The PDK used here is ASAP7 with modified .lib files: the timing, capacitance and power values were changed, while the .lef, .gds and wire RC files are unchanged. All results below are for the modified .lib, and differ from what the original PDK gives.

## config.mk

```make
export PLATFORM = asap7
export DESIGN_NAME = dmem_arbiter
export DESIGN_NICKNAME = d
export VERILOG_FILES = /design/src/rtl/dmem_arbiter.sv
export SDC_FILE = /design/constraint.sdc
export NUM_CORES = 1
export LEC_CHECK = 0
export BUFFER_PORTS_ARGS = -buffer_cell BUFx2_ASAP7_75t_R
export CAP_MARGIN = 25
export CORE_ASPECT_RATIO = 1.1
export CORE_MARGIN = 1.2
export CORE_UTILIZATION = 25
export CORNER = TC
export DETAILED_ROUTE_END_ITERATION = 12
export GPL_TIMING_DRIVEN = 0
export PLACE_DENSITY = 0.73
export RECOVER_POWER = 100
export SLEW_MARGIN = 20
export SYNTH_ARGS = -nofsm -noshare
export SYNTH_HDL_FRONTEND = slang
export SYNTH_SLANG_ARGS = --single-unit
export TC_NLDM_LIB_FILES = /design/modified/asap7sc7p5t_AO_RVT_TT_nldm_211120.lib /design/modified/asap7sc7p5t_INVBUF_RVT_TT_nldm_220122.lib /design/modified/asap7sc7p5t_OA_RVT_TT_nldm_211120.lib /design/modified/asap7sc7p5t_SIMPLE_RVT_TT_nldm_211120.lib /design/modified/asap7sc7p5t_SEQ_RVT_TT_nldm_220123.lib
```

## constraint.sdc

```tcl
# times in ps, capacitances in fF
create_clock -name clk -period 360 [get_ports clk]
set_input_delay 72 -clock clk [delete_from_list [all_inputs] [get_ports clk]]
set_output_delay 72 -clock clk [all_outputs]
set_load 10 [all_outputs]
```

## src/rtl/dmem_arbiter.sv

```systemverilog
// Two-port arbiter sharing a single-port DMEM between the CPU (port 0) and the loader/debug port (port 1).
// Optional macro DMEM_ARB_RR_EN switches contention handling from fixed m0 priority to round-robin.
module dmem_arbiter #(
  parameter int DMEM_ADDR_WIDTH = 12,
  parameter int DMEM_DATA_WIDTH = 32,
  parameter int BE_WIDTH        = DMEM_DATA_WIDTH / 8
) (
  input  logic                       clk,
  input  logic                       rst,
  input  logic                       m0_req,
  input  logic                       m0_we,
  input  logic [DMEM_ADDR_WIDTH-1:0] m0_addr,
  input  logic [DMEM_DATA_WIDTH-1:0] m0_wdata,
  input  logic [BE_WIDTH-1:0]        m0_be,
  output logic                       m0_gnt,
  output logic                       m0_rvalid,
  output logic [DMEM_DATA_WIDTH-1:0] m0_rdata,
  input  logic                       m1_req,
  input  logic                       m1_we,
  input  logic [DMEM_ADDR_WIDTH-1:0] m1_addr,
  input  logic [DMEM_DATA_WIDTH-1:0] m1_wdata,
  input  logic [BE_WIDTH-1:0]        m1_be,
  input  logic                       m1_lock,
  output logic                       m1_gnt,
  output logic                       m1_rvalid,
  output logic [DMEM_DATA_WIDTH-1:0] m1_rdata,
  output logic                       mem_en,
  output logic                       mem_we,
  output logic [DMEM_ADDR_WIDTH-1:0] mem_addr,
  output logic [DMEM_DATA_WIDTH-1:0] mem_wdata,
  output logic [BE_WIDTH-1:0]        mem_be,
  input  logic [DMEM_DATA_WIDTH-1:0] mem_rdata
);

  typedef enum logic {ARB, LOCK1} state_e;

  state_e state_q, state_d;
  logic   last_grant_q, last_grant_d;
  logic   rd_pending_q, rd_pending_d;
  logic   rd_owner_q, rd_owner_d;
  logic   arb_mode;
  logic   m1_wins_tie;

  always_comb begin
    // Dropping m1_lock while locked hands arbitration back to the normal rules in the same cycle.
    arb_mode = (state_q == ARB) || !m1_lock;
`ifdef DMEM_ARB_RR_EN
    m1_wins_tie = !last_grant_q;
`else
    m1_wins_tie = 1'b0 && !last_grant_q;
`endif
    m0_gnt = 1'b0;
    m1_gnt = 1'b0;
    if (rst) begin
      if (arb_mode) begin
        if (m0_req && m1_req) begin
          m0_gnt = !m1_wins_tie;
          m1_gnt = m1_wins_tie;
        end else begin
          m0_gnt = m0_req;
          m1_gnt = m1_req;
        end
      end else begin
        m1_gnt = m1_req;
      end
    end
  end

  always_comb begin
    mem_en    = m0_gnt | m1_gnt;
    mem_we    = 1'b0;
    mem_addr  = '0;
    mem_wdata = '0;
    mem_be    = '0;
    if (m0_gnt) begin
      mem_we    = m0_we;
      mem_addr  = m0_addr;
      mem_wdata = m0_wdata;
      mem_be    = m0_be;
    end else if (m1_gnt) begin
      mem_we    = m1_we;
      mem_addr  = m1_addr;
      mem_wdata = m1_wdata;
      mem_be    = m1_be;
    end
  end

  always_comb begin
    state_d      = state_q;
    last_grant_d = last_grant_q;
    if (arb_mode) begin
      state_d = (m1_gnt && m1_lock) ? LOCK1 : ARB;
    end
    if (m0_gnt) begin
      last_grant_d = 1'b0;
    end else if (m1_gnt) begin
      last_grant_d = 1'b1;
    end
    rd_pending_d = (m0_gnt && !m0_we) || (m1_gnt && !m1_we);
    rd_owner_d   = rd_pending_d ? m1_gnt : rd_owner_q;
  end

  always_ff @(posedge clk or negedge rst) begin
    if (!rst) begin
      state_q      <= ARB;
      last_grant_q <= 1'b1;
      rd_pending_q <= 1'b0;
      rd_owner_q   <= 1'b0;
    end else begin
      state_q      <= state_d;
      last_grant_q <= last_grant_d;
      rd_pending_q <= rd_pending_d;
      rd_owner_q   <= rd_owner_d;
    end
  end

  // Only the port that issued the read ever sees memory data.
  assign m0_rvalid = rd_pending_q && !rd_owner_q;
  assign m1_rvalid = rd_pending_q && rd_owner_q;
  assign m0_rdata  = m0_rvalid ? mem_rdata : '0;
  assign m1_rdata  = m1_rvalid ? mem_rdata : '0;

endmodule

```

## asap7_excerpts/config.mk

```make
# Some lines of asap7/config.mk
# The design's config.mk overrides what is set with ?=.
export DONT_USE_CELLS          = *x1p*_ASAP7* *xp*_ASAP7*
export DONT_USE_CELLS          += SDF* ICG*
export MIN_ROUTING_LAYER       ?= M2
export MIN_CLK_ROUTING_LAYER   ?= M4
export MAX_ROUTING_LAYER       ?= M7
```

## asap7_excerpts/tech.lef

```lef
# Some lines of asap7/lef/asap7_tech_1x_201209.lef
LAYER M1
  TYPE ROUTING ;
  DIRECTION VERTICAL ;
  PITCH 0.036 ;
  WIDTH 0.018 ;
END M1
LAYER M2
  TYPE ROUTING ;
  DIRECTION HORIZONTAL ;
  WIDTH 0.018 ;
  PITCH 0.045 0.036 ;
END M2
LAYER M3
  TYPE ROUTING ;
  DIRECTION VERTICAL ;
  PITCH 0.036 ;
  WIDTH 0.018 ;
END M3
LAYER M4
  TYPE ROUTING ;
  DIRECTION HORIZONTAL ;
  PITCH 0.048 ;
  WIDTH 0.024 ;
END M4
LAYER M5
  TYPE ROUTING ;
  DIRECTION VERTICAL ;
  PITCH 0.048 ;
  WIDTH 0.024 ;
END M5
LAYER M6
  TYPE ROUTING ;
  DIRECTION HORIZONTAL ;
  PITCH 0.064 ;
  WIDTH 0.032 ;
END M6
LAYER M7
  TYPE ROUTING ;
  DIRECTION VERTICAL ;
  PITCH 0.064 ;
  WIDTH 0.032 ;
  TYPE ROUTING ;
  DIRECTION VERTICAL ;
END M7
# Some lines of asap7/lef/asap7sc7p5t_28_R_1x_220121a.lef
SITE asap7sc7p5t
  CLASS CORE ;
  SIZE 0.054 BY 0.270 ;
END asap7sc7p5t
```

## asap7_excerpts/setRC.tcl

```tcl
# Some lines of asap7/setRC.tcl
# kohm/um and fF/um, for estimates until the routed wires are extracted.
set_layer_rc -layer M2 -resistance 4.62311E-02 -capacitance 1.84542E-01
set_layer_rc -layer M3 -resistance 3.63251E-02 -capacitance 1.53955E-01
set_layer_rc -layer M4 -resistance 2.03083E-02 -capacitance 1.89434E-01
set_layer_rc -layer M5 -resistance 1.93005E-02 -capacitance 1.71593E-01
set_layer_rc -layer M6 -resistance 1.18619E-02 -capacitance 1.76146E-01
set_layer_rc -layer M7 -resistance 1.25311E-02 -capacitance 1.47030E-01
set_wire_rc -signal -resistance 3.23151E-02 -capacitance 1.73323E-01
set_wire_rc -clock -resistance 5.13971E-02 -capacitance 1.44549E-01
```

## asap7_excerpts/modified/cells.lib

```liberty
/* modified .lib (not the original values) */
/* An excerpt, not the whole library; the values are the modified ones that the flow read. Cells:
   for some kinds of gate, the type with the most instances after synthesis (run 1). Some cells of
   the worst setup path after layout (run 1) are included. Some of that path's arcs have their delay
   table, with only the index points near the path's slews and loads. Of an arc's conditions, only
   those that set its delay on the path are kept. The other tables are samples, cut to their first
   index points. Units and nominal conditions, the same in each file, are given once. Other cells,
   attributes and tables are omitted. */
/* /design/modified/asap7sc7p5t_AO_RVT_TT_nldm_211120.lib (modified) */
library (asap7sc7p5t_AO_RVT_TT_nldm_211120) {
  delay_model : table_lookup;
  capacitive_load_unit (1,ff);
  leakage_power_unit : "1pW";
  time_unit : "1ps";
  voltage_unit : "1V";
  nom_voltage : 0.7;
  lu_table_template (delay_template_7x7_x1) {
    variable_1 : input_net_transition;
    variable_2 : total_output_net_capacitance;
  }
  power_lut_template (power_template_7x7_x1) {
    variable_1 : input_transition_time;
    variable_2 : total_output_net_capacitance;
  }
  cell (AO32x2_ASAP7_75t_R) {
    area : 0.13122;
    leakage_power () {
      value : 121.99;
    }
    pin (Y) {
      direction : output;
      function : "(A1 * A2 * A3) + (B1 * B2)";
      max_capacitance : 92.16;
      timing () {
        related_pin : "B1";
        timing_sense : positive_unate;
        timing_type : combinational;
        when : "(A1 * A2 * !A3 * B2)";
        cell_fall (delay_template_7x7_x1) {
          index_1 ("10, 20");
          index_2 ("1.44, 2.88");
          values ( \
            "30.1766, 33.4946", \
            "32.5729, 35.8855" \
          );
        }
      }
      internal_power () {
        related_pin : "B2";
        when : "(!A1 * !A2 * !A3 * B1)";
        rise_power (power_template_7x7_x1) {
          index_1 ("5, 10, 20");
          index_2 ("1.44, 2.88, 5.76");
          values ( \
            "0.110521, 0.11414, 0.119608", \
            "0.108851, 0.112644, 0.117747", \
            "0.10701, 0.110382, 0.115213" \
          );
        }
      }
    }
    pin (A1) {
      direction : input;
      capacitance : 0.513483;
    }
    pin (A2) {
      direction : input;
      capacitance : 0.420823;
    }
    pin (A3) {
      direction : input;
      capacitance : 0.468635;
    }
    pin (B1) {
      direction : input;
      capacitance : 0.448909;
    }
    pin (B2) {
      direction : input;
      capacitance : 0.405357;
    }
  }
}
/* /design/modified/asap7sc7p5t_INVBUF_RVT_TT_nldm_220122.lib (modified) */
library (asap7sc7p5t_INVBUF_RVT_TT_nldm_211120) {
  lu_table_template (delay_template_7x7_x1) {
    variable_1 : input_net_transition;
    variable_2 : total_output_net_capacitance;
  }
  power_lut_template (power_template_7x7_x1) {
    variable_1 : input_transition_time;
    variable_2 : total_output_net_capacitance;
  }
  cell (BUFx2_ASAP7_75t_R) {
    area : 0.0729;
    leakage_power () {
      value : 210.096;
    }
    pin (Y) {
      direction : output;
      function : "A";
      max_capacitance : 92.16;
      timing () {
        related_pin : "A";
        timing_sense : positive_unate;
        timing_type : combinational;
        cell_fall (delay_template_7x7_x1) {
          index_1 ("5, 10, 20, 40, 80, 160");
          index_2 ("1.44, 2.88, 5.76, 11.52, 23.04");
          values ( \
            "13.2977, 15.4927, 19.282, 26.2503, 39.8115", \
            "14.5111, 16.7218, 20.5114, 27.4801, 41.0661", \
            "17.1607, 19.3098, 23.0512, 30.0933, 43.6726", \
            "21.7953, 24.0636, 27.8681, 34.8648, 48.3838", \
            "28.1884, 30.6322, 34.6326, 41.7048, 55.341", \
            "37.0388, 39.7475, 44.0376, 51.2886, 64.9091" \
          );
        }
      }
      internal_power () {
        related_pin : "A";
        rise_power (power_template_7x7_x1) {
          index_1 ("5, 10, 20");
          index_2 ("1.44, 2.88, 5.76");
          values ( \
            "0.144248, 0.151146, 0.157375", \
            "0.141223, 0.147548, 0.154602", \
            "0.134926, 0.138964, 0.143493" \
          );
        }
      }
    }
    pin (A) {
      direction : input;
      capacitance : 0.411395;
    }
  }
  cell (INVx1_ASAP7_75t_R) {
    area : 0.04374;
    leakage_power () {
      value : 77.2498;
    }
    pin (Y) {
      direction : output;
      function : "!A";
      max_capacitance : 46.08;
      timing () {
        related_pin : "A";
        timing_sense : negative_unate;
        timing_type : combinational;
        cell_rise (delay_template_7x7_x1) {
          index_1 ("5, 10, 20");
          index_2 ("0.72, 1.44");
          values ( \
            "5.87108, 8.36506", \
            "7.39446, 9.87351", \
            "9.85422, 12.9783" \
          );
        }
      }
    }
    pin (A) {
      direction : input;
      capacitance : 0.483544;
    }
  }
}
/* /design/modified/asap7sc7p5t_OA_RVT_TT_nldm_211120.lib (modified) */
library (asap7sc7p5t_OA_RVT_TT_nldm_211120) {
  lu_table_template (delay_template_7x7_x1) {
    variable_1 : input_net_transition;
    variable_2 : total_output_net_capacitance;
  }
  cell (OA21x2_ASAP7_75t_R) {
    area : 0.10206;
    leakage_power () {
      value : 192.048;
    }
    pin (Y) {
      direction : output;
      function : "(A1 * B) + (A2 * B)";
      max_capacitance : 92.16;
      timing () {
        related_pin : "A2";
        timing_sense : positive_unate;
        timing_type : combinational;
        cell_rise (delay_template_7x7_x1) {
          index_1 ("5, 10, 20");
          index_2 ("1.44, 2.88, 5.76");
          values ( \
            "18.0301, 21.2619, 26.8613", \
            "19.3238, 22.5568, 28.1536", \
            "22.0717, 25.3342, 30.9256" \
          );
        }
      }
    }
    pin (A1) {
      direction : input;
      capacitance : 0.465935;
    }
    pin (A2) {
      direction : input;
      capacitance : 0.491308;
    }
    pin (B) {
      direction : input;
      capacitance : 0.481029;
    }
  }
}
/* /design/modified/asap7sc7p5t_SIMPLE_RVT_TT_nldm_211120.lib (modified) */
library (asap7sc7p5t_SIMPLE_RVT_TT_nldm_211120) {
  lu_table_template (delay_template_7x7_x1) {
    variable_1 : input_net_transition;
    variable_2 : total_output_net_capacitance;
  }
  power_lut_template (power_template_7x7_x1) {
    variable_1 : input_transition_time;
    variable_2 : total_output_net_capacitance;
  }
  cell (AND2x2_ASAP7_75t_R) {
    area : 0.08748;
    leakage_power () {
      value : 172.254;
    }
    pin (Y) {
      direction : output;
      function : "(A * B)";
      max_capacitance : 92.16;
      timing () {
        related_pin : "A";
        timing_sense : positive_unate;
        timing_type : combinational;
        cell_rise (delay_template_7x7_x1) {
          index_1 ("5, 10");
          index_2 ("1.44, 2.88, 5.76");
          values ( \
            "17.267, 20.451, 25.983", \
            "18.3433, 21.5178, 27.071" \
          );
        }
      }
      internal_power () {
        related_pin : "B";
        rise_power (power_template_7x7_x1) {
          index_1 ("5, 10, 20");
          index_2 ("1.44, 2.88");
          values ( \
            "0.14358, 0.15008", \
            "0.140806, 0.147235", \
            "0.135811, 0.139542" \
          );
        }
      }
    }
    pin (A) {
      direction : input;
      capacitance : 0.45916;
    }
    pin (B) {
      direction : input;
      capacitance : 0.500006;
    }
  }
  cell (NAND2x1_ASAP7_75t_R) {
    area : 0.08748;
    leakage_power () {
      value : 88.4984;
    }
    pin (Y) {
      direction : output;
      function : "(!A) + (!B)";
      max_capacitance : 46.08;
      timing () {
        related_pin : "A";
        timing_sense : negative_unate;
        timing_type : combinational;
        cell_rise (delay_template_7x7_x1) {
          index_1 ("5, 10");
          index_2 ("0.72, 1.44");
          values ( \
            "9.13185, 11.7403", \
            "10.6414, 13.3355" \
          );
        }
      }
    }
    pin (A) {
      direction : input;
      capacitance : 0.712932;
    }
    pin (B) {
      direction : input;
      capacitance : 0.713038;
    }
  }
  cell (NOR2x1_ASAP7_75t_R) {
    area : 0.08748;
    pin (Y) {
      direction : output;
      function : "(!A * !B)";
      max_capacitance : 46.08;
      timing () {
        related_pin : "A";
        timing_sense : negative_unate;
        timing_type : combinational;
        cell_fall (delay_template_7x7_x1) {
          index_1 ("10, 20");
          index_2 ("1.44, 2.88, 5.76");
          values ( \
            "12.9493, 17.715, 27.2421", \
            "16.4268, 21.2972, 30.6636" \
          );
        }
      }
    }
    pin (A) {
      direction : input;
      capacitance : 0.991346;
    }
    pin (B) {
      direction : input;
      capacitance : 1.00701;
    }
  }
  cell (NOR2x2_ASAP7_75t_R) {
    area : 0.1458;
    leakage_power () {
      value : 160.843;
    }
    pin (Y) {
      direction : output;
      function : "(!A * !B)";
      max_capacitance : 92.16;
    }
    pin (A) {
      direction : input;
      capacitance : 1.91148;
    }
    pin (B) {
      direction : input;
      capacitance : 2.03032;
    }
  }
  cell (OR2x2_ASAP7_75t_R) {
    area : 0.08748;
    leakage_power () {
      value : 129.16;
    }
    pin (Y) {
      direction : output;
      function : "(A) + (B)";
      max_capacitance : 92.16;
      timing () {
        related_pin : "A";
        timing_sense : positive_unate;
        timing_type : combinational;
        cell_rise (delay_template_7x7_x1) {
          index_1 ("5, 10");
          index_2 ("1.44, 2.88, 5.76");
          values ( \
            "13.4569, 15.9106, 20.3001", \
            "14.74, 17.2053, 21.5968" \
          );
        }
      }
    }
    pin (A) {
      direction : input;
      capacitance : 0.380038;
    }
    pin (B) {
      direction : input;
      capacitance : 0.390573;
    }
  }
  cell (TIEHIx1_ASAP7_75t_R) {
    area : 0.04374;
    leakage_power () {
      value : 0.613783;
    }
    pin (H) {
      direction : output;
      function : "1";
    }
  }
}
/* /design/modified/asap7sc7p5t_SEQ_RVT_TT_nldm_220123.lib (modified) */
library (asap7sc7p5t_SEQ_RVT_TT_nldm_220123) {
  lu_table_template (delay_template_7x7) {
    variable_1 : input_net_transition;
    variable_2 : total_output_net_capacitance;
  }
  cell (DFFASRHQNx1_ASAP7_75t_R) {
    area : 0.37908;
    leakage_power () {
      value : 317.411;
    }
    pin (QN) {
      direction : output;
      function : "IQN";
      max_capacitance : 46.08;
      timing () {
        related_pin : "CLK";
        timing_sense : non_unate;
        timing_type : rising_edge;
        cell_rise (delay_template_7x7) {
          index_1 ("5, 10");
          index_2 ("0.72, 1.44, 2.88");
          values ( \
            "30.2587, 33.3188, 38.3509", \
            "31.2763, 34.3354, 39.3709" \
          );
        }
      }
    }
    pin (CLK) {
      direction : input;
      capacitance : 0.402722;
    }
    pin (D) {
      direction : input;
      capacitance : 0.488661;
    }
    pin (RESETN) {
      direction : input;
      capacitance : 0.643617;
    }
    pin (SETN) {
      direction : input;
      capacitance : 0.939122;
    }
    ff (IQN,IQNN) {
      clear : "!SETN";
      clocked_on : "CLK";
      next_state : "!D";
      preset : "!RESETN";
    }
  }
}
```

The following results are with the modified .lib, not the original.
-- Yosys cells after proc, flatten, opt, wreduce, memory -nomap -nowiden
Cells that the tools add are included.
- register bits: 3
- output and inout port bits: 118
- mux-type cells: 17
- bitwise gates (word level): 2
- reductions and logical operators: 12
- operators with widths (operator ; count):
    2-to-1 mux 32 bit ; 4
    2-to-1 mux 12 bit ; 2
    2-to-1 mux 1 bit ; 9
    2-to-1 mux 4 bit ; 2
    logical AND 1 bit ; 6
    logical NOT 1 bit ; 4
    logical OR 1 bit ; 2
    inverter 1 bit ; 1
    OR 1 bit ; 1

-- Logic depth before layout (Yosys ltp)
Gate-level depths: netlist (run 1).
- depth in word-level cells: 6
- mapped depth: 6

-- Worst setup path before layout (run 1)
No wires, ideal clock.
- path kind: input -> output
- from: input m1_lock
- to: output mem_en
- arrival time: 190.5 ps
- data required time: 288.0 ps
- slack: 97.5 ps
- cell stages on the path: 5
- path buffers: 1
- path through: INVx2 > OA21x2 > BUFx6f > AND2x2 > AO21x1
- cells in the longest elaborated chain, start to end: 5
- ends and longest elaborated chain (item ; line ; text):
    start, declared ; 23 ; input logic m1_lock,
    logical NOT 1 bit ; 46 ; arb_mode = (state_q == ARB) || !m1_lock;
    logical OR 1 bit ; 46 ;
    2-to-1 mux 1 bit ; 55 ; if (arb_mode) begin
    2-to-1 mux 1 bit ; 54 ; if (rst) begin
    named net m0_gnt ; 15 ; output logic m0_gnt,
    OR 1 bit ; 70 ; mem_en = m0_gnt | m1_gnt;
    end, declared ; 27 ; output logic mem_en,
The timed path passes the listed nets, and every way through them passes these cells.

-- Worst setup path after layout (run 1)
- from: input m1_lock
- to: output mem_addr[0]
- cells in the longest elaborated chain, start to end: 6
- ends and longest elaborated chain (item ; line ; text):
    logical NOT 1 bit (*) ; 46 ;
    logical OR 1 bit (*) ; 46 ;
    2-to-1 mux 1 bit ; 55 ;
    2-to-1 mux 1 bit ; 54 ;
    2-to-1 mux 12 bit ; 80 ; end else if (m1_gnt) begin
    2-to-1 mux 12 bit (*) ; 75 ; if (m0_gnt) begin
    end, declared ; 29 ; output logic [DMEM_ADDR_WIDTH-1:0] mem_addr,
Every way passes the cells marked *; elsewhere a longest branch is shown, timed or not.

-- The excerpt's cells in the synthesized netlist (run 1)
- instances and area (library cell ; count ; area of all instances (um2)):
    AO32x2 ; 48 ; 6.299
    AND2x2 ; 34 ; 2.974
    BUFx2 ; 20 ; 1.458
    INVx1 ; 4 ; 0.175
    DFFASRHQNx1 ; 3 ; 1.137
    OA21x2 ; 3 ; 0.306
    NOR2x2 ; 1 ; 0.146
    NAND2x1 ; 1 ; 0.087
    NOR2x1 ; 1 ; 0.087
    OR2x2 ; 1 ; 0.087
    TIEHIx1 ; 1 ; 0.044
    other types (8) ; 44 ; 4.374
    all cells ; 161 ; 17.175

-- Worst setup path after layout (run 1), arc by arc
Loads are pin plus wire capacitance. Wire resistance can move a delay away from a plain table lookup.
- path kind: input -> output
- arrival at the input port: 72.0 ps
- arc by arc (library cell ; timing arc ; edge in and out ; input wire delay (ps) ; input slew (ps) ; load (fF) ; cell delay (ps)):
    BUFx2 ; A->Y ; fall->fall ; 0.0 ; 0.1 ; 1.05 ; 11.5
    INVx1 ; A->Y ; fall->rise ; 0.0 ; 5.9 ; 0.54 ; 5.5
    OA21x2 ; A2->Y ; rise->rise ; 0.0 ; 6.2 ; 0.76 ; 16.8
    BUFx2 ; A->Y ; rise->rise ; 0.1 ; 8.1 ; 5.10 ; 18.7
    NOR2x1 ; A->Y ; rise->fall ; 0.4 ; 19.5 ; 5.14 ; 28.3
    BUFx2 ; A->Y ; fall->fall ; 0.3 ; 42.1 ; 5.87 ; 27.9
    AO32x2 ; B1->Y ; fall->fall ; 1.0 ; 19.1 ; 0.49 ; 30.2
    BUFx2 ; A->Y ; fall->fall ; 0.0 ; 9.3 ; 10.75 ; 25.2
- arrival time: 240.0 ps
- data required time: 288.0 ps
- slack: 48.0 ps

The following results are with the modified .lib, not the original.
==> flow_metrics.env, run 1 <==
export IMPL_numPortBuffers=252
export IMPL_ys_warn_count=1
export IMPL_route_detailed_wl_per_inst_um=2.07
export IMPL_finalHoldViolations=0
export IMPL_p_sw_share_pct=64.3
export IMPL_cts_tree="built"
export IMPL_cp_start_kind="input pin"
export IMPL_path_class="in2out"
export IMPL_irDropWorstVdd_v=0.000749
export IMPL_tns_ps=0
export IMPL_cap_viol_max_count=0
export IMPL_crit_arrival_ps=240
export IMPL_rows=31
export IMPL_core_area_um2=65.5
export IMPL_yosys_register_bits=3
export IMPL_required_ps=288
export IMPL_r2r_slack_ps=190
export IMPL_drive_gt1_share_pct=88.1
export IMPL_power_share_clock_pct=7.7
export IMPL_final_antenna_net_count=0
export IMPL_path_delay_family="buffers and inverters"
export IMPL_first_global_vias=2964
export IMPL_dpl_instance_area_um2=37.4
export IMPL_nNetsFinal=555
export IMPL_seq_power_share_pct=3.4
export IMPL_num_vias=2925
export IMPL_clk_path_buf_depth=2
export IMPL_start_util_pct=26.2
export IMPL_final_core_util_pct=56.9
export IMPL_crit_path_end_kind="output port"
export IMPL_cellPowerDensity_nw_per_um2=4590
export IMPL_worst_slew_pin_slew_ps=50.3
export IMPL_cts_inserted_buffers=3
export IMPL_die_h_um=11.1
export IMPL_p_sw_uw=110
export IMPL_die_x_um=10.3
export IMPL_final_cell_mix="BUFx2 (282), AO32x2 (48), AND2x2 (34)"
export IMPL_finalSetupViolCount=0
export IMPL_power_leakage_uw=0.0522
export IMPL_detail_route_vias_per_cell=6.08
export IMPL_cts_hold_buf=0
export IMPL_m2Wirelength_um=351
export IMPL_crit_slowest_cell="AO32x2"
export IMPL_post_cts_resized=0
export IMPL_crit_start="m1_lock"
export IMPL_relSlewSlack_pct=84.3
export IMPL_p_comb_share_pct=88.9
export IMPL_gp_congestion=0.566
export IMPL_max_freq_mhz=3210
export IMPL_drt_wl_total_um=996
export IMPL_grt_max_degree=11
export IMPL_area_delta_synth_final_pct=117
export IMPL_clk_latency_ps=23
export IMPL_outcome="completed"
export IMPL_grt_pass1_wl_mm=1.51
export IMPL_worstPathMaxFanout=10
export IMPL_num_antenna_cells=0
export IMPL_drt_iter0_drc=78
export IMPL_crit_buf_inv=5
export IMPL_ys_seq_area_share_pct=6.62
export IMPL_cpMostUsedCell="BUFx2"
export IMPL_dieArea_um2=114
export IMPL_io_pins=253
export IMPL_timing_rr_start="state_q$_DFFE_PN0P_"
export IMPL_clk_pin_slew_ps=6
export IMPL_cts_setup_buffers=0
export IMPL_layout_min_cycle_time_ps=312
export IMPL_yosysUniqueCellTypes=19
export IMPL_slowest_delay_ps=30
export IMPL_mappedNetlistArea_um2=17.2
export IMPL_m3_length_um=361
export IMPL_fin_area_um2=37.3
export IMPL_p_int_uw=60.9
export IMPL_final_period_utilization_pct=86.7
export IMPL_route_detailed_drc=0
export IMPL_crit_chain="BUFx2 > INVx1 > OA21x2 > BUFx2 > NOR2x1 > BUFx2 > AO32x2 > BUFx2"
export IMPL_wl_m4_um=192
export IMPL_avgSynthCellArea_um2=0.107
export IMPL_cts_max_level=1
export IMPL_gr_total_overflow=0
export IMPL_grt_usage_pct=10.1
export IMPL_clock_skew_ps=0.593
export IMPL_clock_sinks=3
export IMPL_layout_commonest_cell="BUFx2"
export IMPL_rsz0062_at_grt="false"
export IMPL_hold_path_class="in2async"
export IMPL_cts_root_buffer="BUFx2"
export IMPL_slew_violations=0
export IMPL_syn_inst=161
export IMPL_dr_pass1_iters=4
export IMPL_post_dp_hpwl_um=897
power by group through the flow:
stage               Combinational [uW]  Sequential, uW  Clock (uW)
global route                       157            5.87        14.5
global placement                   153            5.83           0
CTS                                154            5.81        13.4
finish                             152            5.81        13.2
detailed placement                 154            5.86           0
floorplan                          109            5.80           0
per-stage QoR:
stage          setup WS, ps  total power [uW]  cells  hold slack [ps]
3_3_place_gp           68.4               159    477             49.8
2_1_floorplan          97.5               114    163             48.0
6_report               48.0               171    481             47.4
4_1_cts                67.1               173    481             47.2
3_5_place_dp           68.0               159    477             49.8
5_1_grt                39.2               177    481             46.8
area by class of cell:
cell class,count,area (um2)
Multi-Input combinational cell,125,13.2
Clock buffer,4,0.292
Tie cell,3,0.131
Sequential cell,3,1.14
Tap cell,62,1.81
Buffer,27,2.16
Timing Repair Buffer,252,18.4
Fill cell,407,28.3
Inverter,5,0.219
cells in the mapped netlist:
| cell | n | area, um2 |
|---|---|---|
| AO32x2 | 48 | 6.30 |
| AND2x2 | 34 | 2.97 |
| AND3x1 | 32 | 2.80 |
| BUFx2 | 20 | 1.46 |
| BUFx6f | 5 | 0.729 |
| INVx1 | 4 | 0.175 |
| DFFASRHQNx1 | 3 | 1.14 |
| OA21x2 | 3 | 0.306 |
| AO32x1 | 2 | 0.233 |
| AO21x1 | 1 | 0.0875 |
| AOI21x1 | 1 | 0.117 |
| BUFx12f | 1 | 0.262 |
| BUFx3 | 1 | 0.0875 |
| INVx2 | 1 | 0.0583 |
| NAND2x1 | 1 | 0.0875 |
| NOR2x1 | 1 | 0.0875 |
| NOR2x2 | 1 | 0.146 |
| OR2x2 | 1 | 0.0875 |
| TIEHIx1 | 1 | 0.0437 |
flip-flops by register name, summed over array words and instances, names as in the netlist:
register / count
rd_pending_q: 1
state_q: 1
rd_owner_q: 1
worst reg2reg max path: stages, from the launching register on:
cell,delay (ps)
DFFASRHQNx1,34
OA21x2,22
BUFx2,19
NOR2x1,31
BUFx2,28
AO32x2,26
layer usage:
metal,part of all wire (%),track usage (%),vias up
M2,35,21.4,1371
M7,0,0,-
M3,36,16.0,312
M4,19,7.51,93
M1,-,-,1149
M5,9.0,5.29,0
M6,0,0,0
final timing paths:
path | endpoint | cells after the start
setup / recovery | mem_addr[0] | 8
hold / removal | state_q$_DFFE_PN0P_ | 1
hold reg to reg | state_q$_DFFE_PN0P_ | 2
min in group clk | state_q$_DFFE_PN0P_ | 2
setup reg to reg | rd_pending_q$_DFF_PN0_ | 5
max in group asynchronous | rd_pending_q$_DFF_PN0_ | 1
cells by family after synthesis:
family | after synthesis | share of synthesized area [%]
AOI/OAI and AO/OA | 55 | 41.0
other | 1 | 0.255
and+or+nand+nor | 70 | 36.0
buffers and inverters | 32 | 16.1
DFF | 3 | 6.62
No activity file was read; power rests on OpenSTA's default activity.
==> run 2: changes to the inputs <==
- ABC_AREA: unset -> 1
- CAP_MARGIN: 25 -> 20
- PLACE_DENSITY: 0.73 -> 0.63
The following results are with the modified .lib, not the original.
==> run 2 against run 1 <==
Sequential share of layout area decreased by 0.53 points. Sequential power rose by 11%. Combinational power barely moved. Power grew 0.52%. Worst hold slack worse by 9.4 ps. Critical path type unchanged. Largest cell class unchanged.
==> flow_metrics.env, run 2 <==
export IMPL_cts_tree="built"
export IMPL_yosys_register_bits=3
export IMPL_drt_iter0_drc=40
export IMPL_rsz0062_at_grt="false"
export IMPL_cellPowerDensity_nw_per_um2=3820
export IMPL_crit_buf_inv=5
export IMPL_route_detailed_drc=0
export IMPL_final_antenna_net_count=0
export IMPL_netlist_area_leader_share_pct=30.2
export IMPL_gp_congestion=0.548
export IMPL_path_delay_family="buffers and inverters"
export IMPL_die_h_um=12.8
export IMPL_syn_inst=316
export IMPL_clock_skew_ps=0.742
export IMPL_p_int_uw=55.3
export IMPL_die_x_um=11.8
export IMPL_clk_pin_slew_ps=6
export IMPL_p_comb_share_pct=88.2
export IMPL_first_global_vias=3143
export IMPL_layout_min_cycle_time_ps=300
export IMPL_hold_path_class="reg2reg"
export IMPL_clk_latency_ps=23
export IMPL_final_period_utilization_pct=83.2
export IMPL_detail_route_vias_per_cell=4.88
export IMPL_power_leakage_uw=0.0578
export IMPL_worstPathMaxFanout=10
export IMPL_synth_area_leader_cell="INVx1"
export IMPL_p_sw_share_pct=67.8
export IMPL_mappedNetlistArea_um2=24.4
export IMPL_num_vias=3162
export IMPL_tns_ps=0
export IMPL_core_area_um2=93.3
export IMPL_route_detailed_wl_per_inst_um=1.52
export IMPL_yosys_top_cells_count="INVx1 (168), NAND2x1 (67), OAI22x1 (49)"
export IMPL_cp_start_kind="input pin"
export IMPL_crit_arrival_ps=228
export IMPL_path_class="in2out"
export IMPL_synth_ff_type="DFFASRHQNx1"
export IMPL_top_regs="rd_owner_q x1, rd_pending_q x1, state_q x1"
export IMPL_cts_setup_buffers=0
export IMPL_cpMostUsedCell="BUFx2"
export IMPL_worst_slew_pin_slew_ps=41.2
export IMPL_nNetsFinal=710
export IMPL_rows=37
export IMPL_grt_max_degree=11
export IMPL_post_cts_resized=0
export IMPL_avgSynthCellArea_um2=0.0771
export IMPL_cts_inserted_buffers=3
export IMPL_drive_gt1_share_pct=47.7
export IMPL_p_sw_uw=116
export IMPL_dieArea_um2=151
export IMPL_gr_total_overflow=0
export IMPL_crit_slowest_cell="BUFx2"
export IMPL_start_util_pct=26.1
export IMPL_dr_pass1_iters=3
export IMPL_ys_warn_count=1
export IMPL_cts_max_level=1
export IMPL_multi_input_comb_area_um2=14.1
export IMPL_crit_path_end_kind="output port"
export IMPL_cts_hold_buf=0
export IMPL_top_layer="M5"
export IMPL_grt_pass1_wl_mm=1.49
export IMPL_final_core_util_pct=48.3
export IMPL_yosysUniqueCellTypes=16
export IMPL_ys_seq_area_share_pct=4.67
export IMPL_final_cell_mix="BUFx2 (270), INVx1 (169), NAND2x1 (69)"
export IMPL_clock_sinks=3
export IMPL_post_dp_hpwl_um=929
export IMPL_cts_root_buffer="BUFx2"
export IMPL_outcome="completed"
export IMPL_worstRegToRegCells=4
export IMPL_finalHoldViolations=0
export IMPL_cap_viol_max_count=0
export IMPL_required_ps=288
export IMPL_m2Wirelength_um=298
export IMPL_max_freq_mhz=3340
export IMPL_numPortBuffers=252
export IMPL_clk_path_buf_depth=2
export IMPL_relSlewSlack_pct=87.1
export IMPL_io_pins=253
export IMPL_async_flop_share_pct=100
export IMPL_seqCellArea_um2=1.14
export IMPL_seq_power_share_pct=3.8
export IMPL_grt_usage_pct=7.62
export IMPL_cp_depth=8
export IMPL_drt_wl_total_um=987
export IMPL_finalSetupViolCount=0
export IMPL_layout_commonest_cell="BUFx2"
export IMPL_power_share_clock_pct=8.0
export IMPL_m3_length_um=361
export IMPL_ys_top_cells_by_area="INVx1 (30%), OAI22x1 (29%), NAND2x1 (24%)"
export IMPL_slowest_delay_ps=31
export IMPL_crit_chain="BUFx2 > NAND2x1 > INVx1 > NAND2x1 > BUFx2 > BUFx12f > OAI22x1 > BUFx2"
export IMPL_num_antenna_cells=0
export IMPL_whs_path_depth=1
export IMPL_irDropWorstVdd_v=0.000864
export IMPL_synth_most_common_cell="INVx1"
export IMPL_fill_cells=573
export IMPL_area_delta_synth_final_pct=84.9
export IMPL_slew_violations=0
export IMPL_wl_m4_um=221
==> run 2: path summary, 6_finish.rpt <==
kind                                           to                   start  slack [ps]
max                                   mem_addr[8]                     rst          60
max reg2reg                   state_q$_DFFE_PN0P_     state_q$_DFFE_PN0P_         253
min in group asynchronous  rd_pending_q$_DFF_PN0_                     rst          49
max in group asynchronous     state_q$_DFFE_PN0P_                     rst         302
min                        rd_owner_q$_DFFE_PN0P_  rd_owner_q$_DFFE_PN0P_          38
min reg2reg                rd_owner_q$_DFFE_PN0P_  rd_owner_q$_DFFE_PN0P_          38
==> run 2: metal layers <==
metal | global-route usage [%] | up-vias
M7 | 0 | -
M5 | 4.43 | 0
M1 | - | 1377
M6 | 0 | 0
M2 | 13.5 | 1371
M3 | 12.9 | 299
M4 | 7.33 | 115
==> run 2: area by class of cell <==
cell class,instances,area share (%)
Clock buffer,4,0.647
Sequential cell,3,2.53
Buffer,16,3.04
Inverter,170,16.5
Multi-Input combinational cell,126,31.4
Timing Repair Buffer,252,40.8
Tie cell,3,0.291
Tap cell,74,4.79
==> run 2: power groups by stage <==
| stage | Sequential, uW | Combinational, uW | Clock (uW) |
|---|---|---|---|
| 3_5_place_dp | 6.51 | 153 | 0 |
| 5_1_grt | 6.57 | 157 | 14.8 |
| 4_1_cts | 6.47 | 154 | 14.1 |
| 2_1_floorplan | 6.40 | 107 | 0 |
| 6_report | 6.46 | 152 | 13.8 |
| 3_3_place_gp | 6.50 | 153 | 0 |
==> run 2: per-stage QoR <==
stage	hold WS [ps]	setup slack [ps]	instances	cell area, um2	power [uW]
floorplan	36.1	110	318	24.5	114
global placement	37.7	83.5	644	45.0	159
detailed placement	38.2	83.3	644	45.0	160
CTS	38.1	82.7	648	45.3	174
global route	40.0	52.5	648	45.0	179
finish	38.0	60.3	648	45.0	172
==> run 2: cells by family after synthesis <==
group / Yosys count / synth area share, %
buffers and inverters: 186 / 36.7
DFF: 3 / 4.67
and+or+nand+nor: 73 / 27.3
other: 1 / 0.180
AOI/OAI and AO/OA: 53 / 31.2
==> run 3: changes to the inputs <==
- clock period: 360 -> 290 ps (I/O delays scaled with it)
The following results are with the modified .lib, not the original.
==> run 3 against run 2 <==
Non-clock buffer count unchanged. Largest cell class unchanged. Via count unchanged. First-iteration DRC count unchanged. Die area did not move. Critical path depth decreased by 1. Design area is 0.16% higher.
==> flow_metrics.env, run 3 (synthesized netlist as in run 2, its figures left out) <==
export IMPL_drt_iter0_drc=40
export IMPL_fin_area_um2=45.1
export IMPL_clk_latency_ps=23
export IMPL_crit_arrival_ps=201
export IMPL_cts_setup_buffers=0
export IMPL_area_delta_synth_final_pct=85.2
export IMPL_drive_gt1_share_pct=47.7
export IMPL_post_dp_hpwl_um=929
export IMPL_io_pins=253
export IMPL_crit_path_end_kind="output port"
export IMPL_cp_start_kind="input pin"
export IMPL_cap_viol_max_count=0
export IMPL_slew_violations=0
export IMPL_num_antenna_cells=0
export IMPL_route_detailed_wl_per_inst_um=1.52
export IMPL_detail_route_vias_per_cell=4.88
export IMPL_relSlewSlack_pct=87.1
export IMPL_irDropWorstVdd_v=0.00107
export IMPL_max_freq_mhz=3860
export IMPL_route_detailed_drc=0
export IMPL_m3_length_um=361
export IMPL_core_area_um2=93.3
export IMPL_num_vias=3162
export IMPL_grt_usage_pct=7.62
export IMPL_final_antenna_net_count=0
export IMPL_hold_path_class="in2async"
export IMPL_clock_skew_ps=0.742
export IMPL_layout_commonest_cell="BUFx2"
export IMPL_clk_path_buf_depth=2
export IMPL_dr_pass1_iters=3
export IMPL_cts_hold_buf=0
export IMPL_numPortBuffers=252
export IMPL_cts_root_buffer="BUFx2"
export IMPL_first_global_vias=3143
export IMPL_layout_min_cycle_time_ps=259
export IMPL_finalHoldViolations=0
export IMPL_die_x_um=11.8
export IMPL_final_cell_mix="BUFx2 (269), INVx1 (169), NAND2x1 (69)"
export IMPL_path_class="in2out"
export IMPL_nNetsFinal=710
export IMPL_cts_max_level=1
export IMPL_post_cts_resized=0
export IMPL_final_period_utilization_pct=89.3
export IMPL_top_regs="rd_owner_q x1, rd_pending_q x1, state_q x1"
export IMPL_top_layer="M5"
export IMPL_dieArea_um2=151
export IMPL_clock_sinks=3
export IMPL_wl_m4_um=221
export IMPL_fin_total_pwr_uw=214
export IMPL_rsz0062_at_grt="false"
export IMPL_cts_tree="built"
export IMPL_gr_total_overflow=0
export IMPL_cellPowerDensity_nw_per_um2=4730
export IMPL_drt_wl_total_um=987
export IMPL_rows=37
export IMPL_start_util_pct=26.1
export IMPL_holdWs_ps=35.1
export IMPL_die_h_um=12.8
export IMPL_finalSetupViolCount=0
export IMPL_worstPathMaxFanout=10
export IMPL_grt_pass1_wl_mm=1.49
export IMPL_grt_max_degree=11
export IMPL_required_ps=232
export IMPL_m2Wirelength_um=298
export IMPL_dpl_instance_area_um2=45.0
export IMPL_worst_slew_pin_slew_ps=41.2
export IMPL_power_leakage_uw=0.0581
export IMPL_clk_pin_slew_ps=7
export IMPL_outcome="completed"
export IMPL_gp_congestion=0.548
export IMPL_cts_inserted_buffers=3
export IMPL_tns_ps=0
-- run 3: changes by cell type in the layout (fill, tap and decap cells not counted) --
cell / change
BUFx2: -1
BUFx6f: +1
-- run 3: cell type report --
class / count / area [um2]
tie cells: 3 / 0.131
clock buffers: 4 / 0.292
repair buffers: 252 / 18.4
inverters: 170 / 7.45
fillers: 572 / 48.2
multi-input cells: 126 / 14.1
plain buffers: 16 / 1.44
flip-flops and latches: 3 / 1.14
well taps: 74 / 2.16
-- run 3: routing by layer --
layer	vias up	global-route usage, %
M7	-	0
M6	0	0
M5	0	4.43
M4	115	7.33
M3	299	12.9
M2	1371	13.5
M1	1377	-
-- run 3: worst paths after layout --
path	from	to	slack (ps)	depth (start not counted)
hold reg to reg	rd_owner_q$_DFFE_PN0P_	rd_owner_q$_DFFE_PN0P_	38	1
setup / recovery	rst	mem_wdata[14]	31	7
max in group asynchronous	rst	state_q$_DFFE_PN0P_	246	1
min in group clk	rd_owner_q$_DFFE_PN0P_	rd_owner_q$_DFFE_PN0P_	38	1
setup reg to reg	state_q$_DFFE_PN0P_	state_q$_DFFE_PN0P_	182	4
hold / removal	rst	rd_pending_q$_DFF_PN0_	35	1
-- run 3: worst max-delay path, cell delays in order --
cell,delay [ps]
BUFx2,17
NAND2x1,15
INVx1,12
NAND2x1,23
BUFx2,31
OAI22x1,14
BUFx2,26
-- run 3: stage by stage --
| stage | utilization [%] | setup slack (ps) | cells |
|---|---|---|---|
| after floorplan | - | 67.7 | 318 |
| after global placement | 48.2 | 41.5 | 644 |
| after detailed placement | 48.2 | 41.3 | 644 |
| after CTS | 48.5 | 40.7 | 648 |
| after global routing | 48.3 | 25.0 | 648 |
| final | 48.3 | 30.9 | 648 |
-- run 3: where the power goes --
| part | internal [uW] | switching (uW) | total (uW) |
|---|---|---|---|
| logic | 50.6 | 138 | 188 |
| registers | 6.78 | 1.23 | 8.01 |
| clock network | 11.5 | 5.67 | 17.1 |
| total | 68.9 | 145 | 214 |
